### config.mk
export PLATFORM = asap7
export DESIGN_NAME = muldiv_unit
export DESIGN_NICKNAME = d
export VERILOG_FILES = /design/src/rtl/muldiv_pkg.sv /design/src/rtl/muldiv_sign_fix.sv /design/src/rtl/muldiv_unit.sv
export SDC_FILE = /design/constraint.sdc
export NUM_CORES = 1
export LEC_CHECK = 0
export BUFFER_PORTS_ARGS = -buffer_cell BUFx2_ASAP7_75t_R
export CAP_MARGIN = 30
export CORE_AREA = 1 1 29.9 18.6
export CORNER = BC
export CTS_BUF_LIST = BUFx4_ASAP7_75t_R
export CTS_CLUSTER_SIZE = 10
export DETAILED_ROUTE_END_ITERATION = 8
export DIE_AREA = 0 0 30.9 19.6
export PLACE_DENSITY = 0.85
export RECOVER_POWER = 50
export SYNTH_ARGS = -nofsm -noshare
export SYNTH_HDL_FRONTEND = slang
export SYNTH_SLANG_ARGS = --single-unit
### constraint.sdc
# times in ps, capacitances in fF
create_clock -name clk -period 870 [get_ports clk]
set_input_delay 43.5 -clock clk [delete_from_list [all_inputs] [get_ports clk]]
set_output_delay 43.5 -clock clk [all_outputs]
set_load 10 [all_outputs]
### src/rtl/muldiv_pkg.sv
`default_nettype none
// +----------------------------------------------------------------------------+
// | Module      : muldiv_pkg                                                   |
// | Description : Shared decoder op codes, FSM state type and op-class helpers |
// |               for the RV32M multiply/divide unit.                          |
// | Revision    : 1.0 - initial release                                        |
// +----------------------------------------------------------------------------+
package muldiv_pkg;

  // Decoder control codes handled by the multiply/divide unit.
  localparam logic [4:0] C_OP_MUL    = 5'h0A;
  localparam logic [4:0] C_OP_MULH   = 5'h0B;
  localparam logic [4:0] C_OP_MULHSU = 5'h0C;
  localparam logic [4:0] C_OP_MULHU  = 5'h0D;
  localparam logic [4:0] C_OP_DIV    = 5'h0E;
  localparam logic [4:0] C_OP_DIVU   = 5'h0F;
  localparam logic [4:0] C_OP_REM    = 5'h10;
  localparam logic [4:0] C_OP_REMU   = 5'h11;

  typedef enum logic [1:0] {
    ST_IDLE = 2'd0,
    ST_RUN  = 2'd1,
    ST_DONE = 2'd2
  } muldiv_state_t;

  // True for any code this unit accepts.
  function automatic logic is_muldiv_op(input logic [4:0] control);
    return (control >= C_OP_MUL) && (control <= C_OP_REMU);
  endfunction

  // True for the four divide/remainder codes.
  function automatic logic is_div_op(input logic [4:0] control);
    return (control >= C_OP_DIV) && (control <= C_OP_REMU);
  endfunction

endpackage
`default_nettype wire

### src/rtl/muldiv_sign_fix.sv
`default_nettype none
// +----------------------------------------------------------------------------+
// | Module      : muldiv_sign_fix                                              |
// | Description : Combinational operand magnitude/sign capture and final       |
// |               result negation with divide special-case selection.          |
// | Revision    : 1.0 - initial release                                        |
// +----------------------------------------------------------------------------+
module muldiv_sign_fix
  import muldiv_pkg::*;
#(
  parameter int XLEN = 32
) (
  // Operand capture side (raw decoder inputs)
  input  logic [4:0]        ctrl_i,
  input  logic [XLEN-1:0]   a_i,
  input  logic [XLEN-1:0]   b_i,
  output logic [XLEN-1:0]   mag_a_o,
  output logic [XLEN-1:0]   mag_b_o,
  output logic              neg_a_o,
  output logic              neg_b_o,
  // Result side (latched op state plus final datapath values)
  input  logic [4:0]        op_i,
  input  logic              fneg_a_i,
  input  logic              fneg_b_i,
  input  logic [XLEN-1:0]   fmag_a_i,
  input  logic [XLEN-1:0]   fmag_b_i,
  input  logic [2*XLEN-1:0] prod_i,
  input  logic [XLEN-1:0]   quo_i,
  input  logic [XLEN-1:0]   rem_i,
  output logic [XLEN-1:0]   result_o
);

  localparam logic [XLEN-1:0] C_MIN_NEG = {1'b1, {(XLEN-1){1'b0}}};
  localparam logic [XLEN-1:0] C_ONE     = XLEN'(1);

  logic              w_sgn_a;
  logic              w_sgn_b;
  logic [2*XLEN-1:0] w_prod_fix;
  logic [XLEN-1:0]   w_quo_fix;
  logic [XLEN-1:0]   w_rem_fix;
  logic [XLEN-1:0]   w_orig_a;
  logic              w_div_zero;
  logic              w_ovf;

  // Signed operand positions: MULH both, MULHSU rs1 only, DIV/REM both.
  always_comb begin
    w_sgn_a = (ctrl_i == C_OP_MULH) || (ctrl_i == C_OP_MULHSU) ||
              (ctrl_i == C_OP_DIV)  || (ctrl_i == C_OP_REM);
    w_sgn_b = (ctrl_i == C_OP_MULH) || (ctrl_i == C_OP_DIV) ||
              (ctrl_i == C_OP_REM);
    neg_a_o = w_sgn_a & a_i[XLEN-1];
    neg_b_o = w_sgn_b & b_i[XLEN-1];
    mag_a_o = neg_a_o ? -a_i : a_i;
    mag_b_o = neg_b_o ? -b_i : b_i;
  end

  // Restore signs on the unsigned core results and pick the architectural result.
  always_comb begin
    w_prod_fix = (fneg_a_i ^ fneg_b_i) ? -prod_i : prod_i;
    w_quo_fix  = (fneg_a_i ^ fneg_b_i) ? -quo_i  : quo_i;
    w_rem_fix  = fneg_a_i ? -rem_i : rem_i;
    w_orig_a   = fneg_a_i ? -fmag_a_i : fmag_a_i;
    w_div_zero = (fmag_b_i == '0);
    // Only signed divides can set both flags, so this is the INT_MIN / -1 case.
    w_ovf      = fneg_a_i && fneg_b_i && (fmag_a_i == C_MIN_NEG) && (fmag_b_i == C_ONE);
    result_o   = '0;
    case (op_i)
      C_OP_MUL:                           result_o = w_prod_fix[XLEN-1:0];
      C_OP_MULH, C_OP_MULHSU, C_OP_MULHU: result_o = w_prod_fix[2*XLEN-1:XLEN];
      C_OP_DIV, C_OP_DIVU: begin
        if (w_div_zero)  result_o = '1;
        else if (w_ovf)  result_o = C_MIN_NEG;
        else             result_o = w_quo_fix;
      end
      C_OP_REM, C_OP_REMU: begin
        if (w_div_zero)  result_o = w_orig_a;
        else if (w_ovf)  result_o = '0;
        else             result_o = w_rem_fix;
      end
      default:           result_o = '0;
    endcase
  end

endmodule
`default_nettype wire

### src/rtl/muldiv_unit.sv
`default_nettype none
// +----------------------------------------------------------------------------+
// | Module      : muldiv_unit                                                  |
// | Description : Iterative radix-2 RV32M multiply/divide unit, fixed latency  |
// |               XLEN+1 cycles, one operation in flight.                      |
// | Revision    : 1.0 - initial release                                        |
// +----------------------------------------------------------------------------+
module muldiv_unit
  import muldiv_pkg::*;
#(
  parameter int XLEN = 32
) (
  input  logic            clk,
  input  logic            rst,
  input  logic            start,
  input  logic            kill,
  input  logic [4:0]      control,
  input  logic [XLEN-1:0] op_a,
  input  logic [XLEN-1:0] op_b,
  input  logic [4:0]      rd_in,
  output logic            busy,
  output logic            done,
  output logic [XLEN-1:0] result,
  output logic [4:0]      rd_out
);

  localparam int              CW        = $clog2(XLEN) + 1;
  localparam logic [CW-1:0]   C_CNT_MAX = CW'(XLEN);

  muldiv_state_t     state_q, state_d;
  logic [CW-1:0]     cnt_q, cnt_d;
  logic [4:0]        op_q, op_d;
  logic [4:0]        tag_q, tag_d;
  logic              neg_a_q, neg_a_d;
  logic              neg_b_q, neg_b_d;
  logic [XLEN-1:0]   mag_a_q, mag_a_d;
  logic [XLEN-1:0]   mag_b_q, mag_b_d;
  // Multiply: full product. Divide: low half holds dividend bits shifting out
  // and quotient bits shifting in.
  logic [2*XLEN-1:0] prod_q, prod_d;
  logic [XLEN-1:0]   rem_q, rem_d;
  logic [XLEN-1:0]   result_q, result_d;
  logic [4:0]        rd_out_q, rd_out_d;

  logic              w_accept;
  logic [XLEN-1:0]   w_mag_a;
  logic [XLEN-1:0]   w_mag_b;
  logic              w_neg_a;
  logic              w_neg_b;
  logic [XLEN-1:0]   w_fix_result;
  logic [XLEN:0]     w_sum;
  logic [XLEN:0]     w_rshift;
  logic [XLEN:0]     w_diff;

  muldiv_sign_fix #(
    .XLEN (XLEN)
  ) u_sign_fix (
    .ctrl_i   (control),
    .a_i      (op_a),
    .b_i      (op_b),
    .mag_a_o  (w_mag_a),
    .mag_b_o  (w_mag_b),
    .neg_a_o  (w_neg_a),
    .neg_b_o  (w_neg_b),
    .op_i     (op_q),
    .fneg_a_i (neg_a_q),
    .fneg_b_i (neg_b_q),
    .fmag_a_i (mag_a_q),
    .fmag_b_i (mag_b_q),
    .prod_i   (prod_q),
    .quo_i    (prod_q[XLEN-1:0]),
    .rem_i    (rem_q),
    .result_o (w_fix_result)
  );

  assign w_accept = start && !kill && is_muldiv_op(control) && (state_q != ST_RUN);
  assign busy     = (state_q == ST_RUN);
  assign done     = (state_q == ST_DONE);
  assign result   = result_q;
  assign rd_out   = rd_out_q;

  // One iteration step: shift-add for multiply, restoring shift-subtract for divide.
  always_comb begin
    w_sum    = {1'b0, prod_q[2*XLEN-1:XLEN]} + (prod_q[0] ? {1'b0, mag_a_q} : '0);
    w_rshift = {rem_q, prod_q[XLEN-1]};
    w_diff   = w_rshift - {1'b0, mag_b_q};
  end

  // Next-state, counter and datapath updates.
  always_comb begin
    state_d  = state_q;
    cnt_d    = cnt_q;
    op_d     = op_q;
    tag_d    = tag_q;
    neg_a_d  = neg_a_q;
    neg_b_d  = neg_b_q;
    mag_a_d  = mag_a_q;
    mag_b_d  = mag_b_q;
    prod_d   = prod_q;
    rem_d    = rem_q;
    result_d = result_q;
    rd_out_d = rd_out_q;

    case (state_q)
      ST_IDLE: begin
        if (w_accept) state_d = ST_RUN;
      end
      ST_RUN: begin
        if (kill) begin
          state_d = ST_IDLE;
        end else if (cnt_q == C_CNT_MAX) begin
          state_d  = ST_DONE;
          result_d = w_fix_result;
          rd_out_d = tag_q;
        end else begin
          cnt_d = cnt_q + CW'(1);
          if (is_div_op(op_q)) begin
            // A clear borrow bit means the divisor fits: keep the difference.
            if (!w_diff[XLEN]) begin
              rem_d  = w_diff[XLEN-1:0];
              prod_d = {prod_q[2*XLEN-1:XLEN], prod_q[XLEN-2:0], 1'b1};
            end else begin
              rem_d  = w_rshift[XLEN-1:0];
              prod_d = {prod_q[2*XLEN-1:XLEN], prod_q[XLEN-2:0], 1'b0};
            end
          end else begin
            prod_d = {w_sum, prod_q[XLEN-1:1]};
          end
        end
      end
      ST_DONE: begin
        state_d = w_accept ? ST_RUN : ST_IDLE;
      end
      default: state_d = ST_IDLE;
    endcase

    if (w_accept) begin
      op_d    = control;
      tag_d   = rd_in;
      neg_a_d = w_neg_a;
      neg_b_d = w_neg_b;
      mag_a_d = w_mag_a;
      mag_b_d = w_mag_b;
      cnt_d   = '0;
      rem_d   = '0;
      // Divide shifts the dividend out of the low half; multiply shifts the multiplier.
      prod_d  = is_div_op(control) ? {{XLEN{1'b0}}, w_mag_a} : {{XLEN{1'b0}}, w_mag_b};
    end
  end

  // State and datapath registers with synchronous reset.
  always_ff @(posedge clk) begin
    if (rst) begin
      state_q  <= ST_IDLE;
      cnt_q    <= '0;
      op_q     <= '0;
      tag_q    <= '0;
      neg_a_q  <= 1'b0;
      neg_b_q  <= 1'b0;
      mag_a_q  <= '0;
      mag_b_q  <= '0;
      prod_q   <= '0;
      rem_q    <= '0;
      result_q <= '0;
      rd_out_q <= '0;
    end else begin
      state_q  <= state_d;
      cnt_q    <= cnt_d;
      op_q     <= op_d;
      tag_q    <= tag_d;
      neg_a_q  <= neg_a_d;
      neg_b_q  <= neg_b_d;
      mag_a_q  <= mag_a_d;
      mag_b_q  <= mag_b_d;
      prod_q   <= prod_d;
      rem_q    <= rem_d;
      result_q <= result_d;
      rd_out_q <= rd_out_d;
    end
  end

endmodule
`default_nettype wire

==> metrics.yaml, run 1 <==
run_status:
  run_status: "finished with violations"
  violations: "max-capacitance violations, max-slew violations"
yosys:
  synth-adder-area-share_pct: 1.86
  synth_cell_type_count: 47
  synth_xor_area_share_pct: 16.9
  synthSimpleGateAreaFrac_pct: 23.0
  yosysTopAreaCell: "DFFHQNx1"
  syn_avg_cell_area_um2: 0.121
  synth_compound_area_share_pct: 29.3
  synth_comb_area_leader: "compound AO/OA/AOI/OAI gates"
  ys_seq_area_share_pct: 21.3
  async_flop_share_pct: 0
  synthTopCellsByArea: "DFFHQNx1 21%, XNOR2x2 13%, AO21x1 6.7%"
  netlist.area_leader.share_pct: 21.3
  ys_ff_latch: 217
  syn-num-nets: 2536
  netlist_area_um2: 297
  netlist_instances: 2456
  yosys_most_used_dff: "DFFHQNx1"
  synth-warning-count: 1
worst_setup_path:
  crit_buf_inv: 4
  r2r_slack_ps: 433
  cp-end-kind: "flip-flop"
  criticalPathCategory: "primary input to flip-flop"
  critPathMaxStageDelay_ps: 153
  cp.required_ps: 938
  path_max_fanout: 71
  critical-path-slowest-cell: "INVx1"
  cp_cell_sequence: "BUFx2 -> BUFx2 -> INVx1 -> BUFx2 -> OA211x2"
  cp-start-kind: "primary input"
  path_common_cell: "BUFx2"
  cp_top_family: "buffers and inverters"
  crit_arrival_ps: 510
cells_and_area:
  fillerInstances: 2447
  drive_gt1_share_pct: 44.7
  post-route-util_pct: 60.9
  antenna_cells: 0
  final_nets: 2509
  finalInstanceArea_um2: 303
  finalNonFillerCells: 2612
  syn2layout_area_growth_pct: 2.18
drt:
  wl_m4_um: 2200
  m3WireLength_um: 3280
  drt_pass1_iterations: 4
  wl_per_cell_um: 3.27
  wl_m2_um: 2830
  antenna_left: 0
  drtIter0Drc: 847
  drc_errors: 0
  drt_wl_total_um: 8540
  via_per_inst: 9.54
  dr_total_vias: 24900
floorplanning:
  start_util_pct: 59.6
  ios: 117
  rows: 64
  dieArea_um2: 606
  core_area_um2: 498
  die_y_um: 19.6
  fp.dieW_um: 30.9
power_and_ir_drop:
  finalPower_mw: 1.00
  power_density_nw_per_um2: 3310
  vdd_drop_max_v: 0.00117
  leakagePower_nw: 226
timing:
  finalCritPeriodShare_pct: 50.8
  setup_viol: 0
  hold_viol: 0
  fmax_mhz: 2260
  drv_slew: 72
  worstMarginPinSlew_ps: 357
  rsz0062_at_grt: "false"
  worst_slack_ps: 428
  slew_headroom_pct: -11.5
  timing.hold.ws_ps: 3.05
  tns_ps: 0
  fin_skew_ps: 7.92
  period_minus_slack_ps: 442
placed_design:
  dp_slack_ps: 411
  placedInstanceArea_um2: 295
  dpl.cell_count: 2524
  portBuffers: 116
  gp_congestion: 0.722
  hpwlAfterDp_um: 6570
clock_tree:
  clk_pin_slew_ps: 13
  htreeDepth: 2
  clkSinkCount: 217
  cts_root_buf: "BUFx4"
  cts_buffers: 38
  cts_buffer_depth: 3
  postCtsSetupBuffers: 0
  clock_latency_ps: 77
  cts_tree: "built"
global_routing:
  grt_max_degree: 95
  top_usage_layer: "M2"
  overflow: 0
  grtUsageTotal_pct: 16.2
  gr-usage-m3_pct: 25.9
  grt_pass1_wl_um: 12200
  grt_pass1_vias: 20700
  grtUsagem2_pct: 40.0
  use_m4_pct: 12.2
run:
  maxCapViolations: 1
worst_hold_path:
  worstHoldPathType: "primary input to flip-flop"
## layout by cell type, fill, tap and decap left out, types with 74 or more instances in the layout
cell type / n
AND2x2: 170
AND3x1: 125
AO21x1: 228
BUFx2: 143
DFFHQNx1: 215
INVx1: 159
NAND2x1: 111
NOR2x1: 97
OA211x2: 144
OA21x2: 118
XNOR2x2: 238
XOR2x2: 74
## layout make-up
class                   count  area (µm²)  share of cell area (%)
multi-input cells        1862         211                    69.4
flip-flops and latches    217        63.3                    20.9
repair buffers            151        12.0                    3.95
inverters                 159        6.95                    2.29
clock buffers              49        5.00                    1.65
well taps                 161        4.69                    1.55
clock inverters            13       0.787                   0.260
## tightest hold or removal path: stages
cell and delay [ps]:
BUFx2 11, BUFx2 12, OA211x2 21
## cell families after synthesis
| group | after synthesis |
|---|---|
| adder cells (fa/ha/maj) | 41 |
| AO/OA/AOI/OAI | 761 |
| flip-flops | 217 |
| AND/OR/NAND/NOR | 748 |
| XOR/XNOR | 312 |
| buffers and inverters | 377 |
## state kept, by name, summed over array words and instances, names as in the netlist
register and count:
cnt_q 6, mag_a_q 32, mag_b_q 32, neg_a_q 1, neg_b_q 1, op_q 5, prod_q 64, rd_out 5
rem_q 32, result 32, state_q 2, tag_q 5
## power by group
group	leakage, nW	internal, mW	switching [mW]	total (mW)
registers	35.8	0.388	0.0224	0.411
clock network	4.19	0.138	0.154	0.292
logic	186	0.156	0.146	0.302
total	226	0.682	0.323	1.00
## path summary, 6_finish.rpt
check,start,to,cells after the start
setup / recovery,rst,mag_b_q[1],5
hold / removal,rd_in[3],tag_q[3],3
setup reg to reg,mag_b_q[0],rem_q[23],12
hold reg to reg,cnt_q[1],cnt_q[1],2
## cells in the mapped netlist (4+ instances only)
library cell / count
AO211x2: 5
NOR3x1: 5
OAI22x1: 47
OA222x2: 13
OR5x1: 8
XOR2x2: 74
AO221x1: 49
AO21x1: 228
BUFx2: 211
BUFx3: 5
OAI21x1: 25
OR2x2: 62
NAND2x1: 111
OR4x1: 16
AOI211x1: 11
AND5x1: 28
AOI22x1: 4
OR3x1: 59
AND3x1: 125
AND2x2: 170
AO22x1: 39
OA21x2: 118
DFFHQNx1: 217
INVx1: 159
AO32x1: 32
XNOR2x2: 238
AND4x1: 60
NOR2x1: 98
AOI21x1: 32
OA211x2: 144
MAJx2: 39
## per-layer routing
metal | up-vias | part of all wire, %
M1 | 8686 | -
M6 | 0 | 0.55
M4 | 303 | 26
M5 | 36 | 2.1
M2 | 12900 | 33
M3 | 3028 | 38
M7 | - | 0
## repair_timing
item	CTS	global route
hold endpoints to repair	21	1
hold buffers	21	1
resized for setup	0	0
Note: power is estimated with default switching activity, not from simulation.
==> run 2: changes to the inputs <==
--- a/config.mk
+++ b/config.mk
@@ -5,15 +5,16 @@
 export SDC_FILE = /design/constraint.sdc
 export NUM_CORES = 1
 export LEC_CHECK = 0
+export ABC_AREA = 1
 export BUFFER_PORTS_ARGS = -buffer_cell BUFx2_ASAP7_75t_R
 export CAP_MARGIN = 30
-export CORE_AREA = 1 1 29.9 18.6
+export CORE_AREA = 1 1 32.7 20.3
 export CORNER = BC
 export CTS_BUF_LIST = BUFx4_ASAP7_75t_R
 export CTS_CLUSTER_SIZE = 10
 export DETAILED_ROUTE_END_ITERATION = 8
-export DIE_AREA = 0 0 30.9 19.6
-export PLACE_DENSITY = 0.85
+export DIE_AREA = 0 0 33.7 21.3
+export PLACE_DENSITY = 0.84
 export RECOVER_POWER = 50
 export SYNTH_ARGS = -nofsm -noshare
 export SYNTH_HDL_FRONTEND = slang
==> constraint.sdc (replaced) <==
# times in ps, capacitances in fF
create_clock -name clk -period 430 [get_ports clk]
set_input_delay 21.5 -clock clk [delete_from_list [all_inputs] [get_ports clk]]
set_output_delay 21.5 -clock clk [all_outputs]
set_load 10 [all_outputs]
==> metrics.yaml, run 2 <==
run_status:
  run_status: "complete, no violations"
worst_setup_path:
  criticalPathCategory: "flip-flop to flip-flop"
  critPathMaxStageDelay_ps: 80  # -73 ps
  cp_cell_sequence: "INVx1 -> AND2x2 -> NOR2x1 -> BUFx2 -> NOR2x1 -> INVx1 -> BUFx2 -> OAI22x1 -> BUFx2"
  cp-start-kind: "flip-flop"
  path_common_cell: "BUFx2"
  critical-path-slowest-cell: "BUFx2"
  r2r_slack_ps: 54  # -379 ps
  crit_arrival_ps: 447  # -63 ps
  cp-end-kind: "flip-flop"
  cp_top_family: "buffers and inverters"
  cp.required_ps: 502  # -436 ps
  path_max_fanout: 31  # -56%
  crit_buf_inv: 5  # +1
cells_and_area:
  layout_commonest_cell: "INVx1"
  layout_common_cells: "448 x INVx1, 350 x AOI21x1, 338 x NAND2x1"
  fillerInstances: 2975  # +22%
  final_nets: 3516  # +40%
  post-route-util_pct: 62.8  # +1.9 points
  largest-register: "prod_q"
  drive_gt1_share_pct: 26.0  # -19 points
  largest_reg_flops: 64  # unchanged
  antenna_cells: 0  # unchanged
  finalInstanceArea_um2: 381  # +26%
  finalNonFillerCells: 3632  # +39%
  syn2layout_area_growth_pct: 6.49
placed_design:
  dpl.cell_count: 3379  # +34%
  hpwlAfterDp_um: 8330  # +27%
  placedInstanceArea_um2: 361  # +22%
  portBuffers: 116  # unchanged
  gp_congestion: 0.680  # -5.8%
power_and_ir_drop:
  leakagePower_nw: 260  # +15%
  power_density_nw_per_um2: 5790  # +75%
  finalPower_mw: 2.21  # +120%
  vdd_drop_max_v: 0.00358  # +210%
timing:
  fin_skew_ps: 8.49  # +0.571 ps
  tns_ps: 0  # unchanged
  drv_slew: 0  # -100%
  hold_viol: 0  # unchanged
  worstMarginPinSlew_ps: 237  # -119 ps
  setup_viol: 0  # unchanged
  fmax_mhz: 2660
  slew_headroom_pct: 25.8  # +37 points
  rsz0062_at_grt: "false"
  period_minus_slack_ps: 376
  finalCritPeriodShare_pct: 87.4
drt:
  drt_pass1_iterations: 4  # unchanged
  drtIter0Drc: 606  # -28%
  wl_m4_um: 2520  # +14%
  drc_errors: 0  # unchanged
  via_per_inst: 8.48  # -11%
  wl_m2_um: 3570  # +26%
  wl_per_cell_um: 2.94  # -10%
  antenna_left: 0  # unchanged
  dr_total_vias: 30800  # +24%
  drt_wl_total_um: 10700  # +25%
  m3WireLength_um: 4290  # +31%
yosys:
  synthTopCellsByArea: "DFFHQNx1 18%, AOI21x1 11%, OAI21x1 8.8%"
  synth_cell_type_count: 44  # -6.4%
  synth-warning-count: 1  # unchanged
  async_flop_share_pct: 0  # unchanged
  synth_compound_area_share_pct: 33.1  # +3.9 points
  ys_seq_area_share_pct: 17.7  # -3.6 points
  synth_common_cells: "447 x INVx1, 350 x AOI21x1, 338 x NAND2x1, 338 x NOR2x1, 270 x OAI21x1"
  syn_avg_cell_area_um2: 0.111  # -8.0%
  synth_xor_area_share_pct: 9.63  # -7.2 points
  synth-adder-area-share_pct: 0.481  # -1.4 points
  netlist.area_leader.share_pct: 17.7  # -3.6 points
  netlist_instances: 3215  # +31%
  ys_ff_latch: 217  # unchanged
  synthSimpleGateAreaFrac_pct: 29.5  # +6.5 points
  synth_comb_area_leader: "compound AO/OA/AOI/OAI gates"
  yosys_most_used_dff: "DFFHQNx1"
  syn-num-nets: 3295  # +30%
  yosysMostFrequentCell: "INVx1"
  netlist_area_um2: 358  # +20%
  yosysTopAreaCell: "DFFHQNx1"
floorplanning:
  start_util_pct: 59.0  # -0.62 points
  core_area_um2: 607  # +22%
  rows: 71  # +11%
  fp.dieW_um: 33.7  # +9.1%
  ios: 117  # unchanged
  die_y_um: 21.3  # +8.7%
  dieArea_um2: 718  # +19%
clock_tree:
  cts_root_buf: "BUFx4"
  htreeDepth: 2  # unchanged
  cts_tree: "built"
  clk_pin_slew_ps: 14  # about the same
  clkSinkCount: 217  # unchanged
  cts_buffer_depth: 3  # unchanged
  cts_buffers: 39  # +2.6%
  postCtsSetupBuffers: 0  # unchanged
  clock_latency_ps: 77  # about the same
run:
  maxCapViolations: 0  # -1
global_routing:
  grt_max_degree: 64  # -33%
  overflow: 0  # unchanged
  grt_pass1_wl_um: 15500  # +26%
  grt_pass1_vias: 26000  # +26%
  grtUsageTotal_pct: 17.4  # +1.2 points
worst_hold_path:
  worstHoldPathType: "primary input to flip-flop"
[run 2: changes by cell type in the layout (fill, tap and decap cells not counted), moves of 45 or more]
cell / change
OAI21x1: +245
INVx1: +289
NAND2x1: +227
OR3x1: -55
OA211x2: -144
XNOR2x2: -210
AO221x1: -48
NAND3x1: +61
XOR2x2: +103
AND3x1: -45
AOI21x1: +318
NOR2x1: +240
BUFx2: +172
[run 2: final cells by class]
cell class                 instances  area (µm²)  area share, %
multi-input combinational       2369         260           68.3
sequential                       217        63.3           16.6
timing repair buffer             351        26.4           6.93
inverter                         458        20.2           5.30
clock buffer                      51        5.21           1.37
tap                              178        5.19           1.36
clock inverter                     8       0.539          0.142
[run 2: worst register-to-register path: cells and delay by family, from the launching register on]
kind            cells  stage delay (ps)
simple gates        3               77
compound gates      1               30
buf+inv             5              229
flops               1               36
[run 2: cell families (layout without fill, tap and decap cells)]
| family | count (synthesis) | count (layout) |
|---|---|---|
| xor gates and xnor gates | 214 | 214 |
| buffers and inverters | 629 | 868 |
| adders and majority gates | 12 | 12 |
| AOI/OAI and AO/OA | 1039 | 1039 |
| and+or+nand+nor | 1104 | 1104 |
| DFF | 217 | 217 |
[run 2: path summary, 6_finish.rpt]
path / startpoint / end / depth (start not counted)
max: state_q[0] / mag_a_q[4] / 9
min: op_b[16] / mag_b_q[16] / 5
max reg2reg: state_q[0] / mag_a_q[4] / 9
min reg2reg: result[23] / result[23] / 2
[run 2: power by group]
group,internal [mW],total [mW],leakage [nW],switching (mW)
clock network,0.287,0.594,4.22,0.307
registers,0.784,0.817,35.7,0.0328
logic,0.302,0.796,220,0.494
[run 2: layer usage]
| layer | GRT usage (%) | share of wire (%) | up-vias |
|---|---|---|---|
| M7 | 0 | 0 | - |
| M6 | 0.598 | 0.63 | 0 |
| M1 | - | - | 11000 |
| M2 | 42.1 | 33 | 16100 |
| M5 | 2.57 | 2.3 | 32 |
| M4 | 12.2 | 24 | 344 |
| M3 | 28.6 | 40 | 3355 |
[run 2: timing repair]
action / 4_1_cts / 5_1_grt
resized for setup: 0 / 0
hold endpoints to repair: 116 / 2
hold buffers: 192 / 2
[run 2: per-stage QoR]
step | setup WS, ps | hold slack, ps
2_1_floorplan | 118 | 24.1
3_3_place_gp | 88.6 | 35.7
3_5_place_dp | 81.2 | 35.8
4_1_cts | 76.2 | 0.154
5_1_grt | 56.0 | 1.13
6_report | 54.3 | 2.29
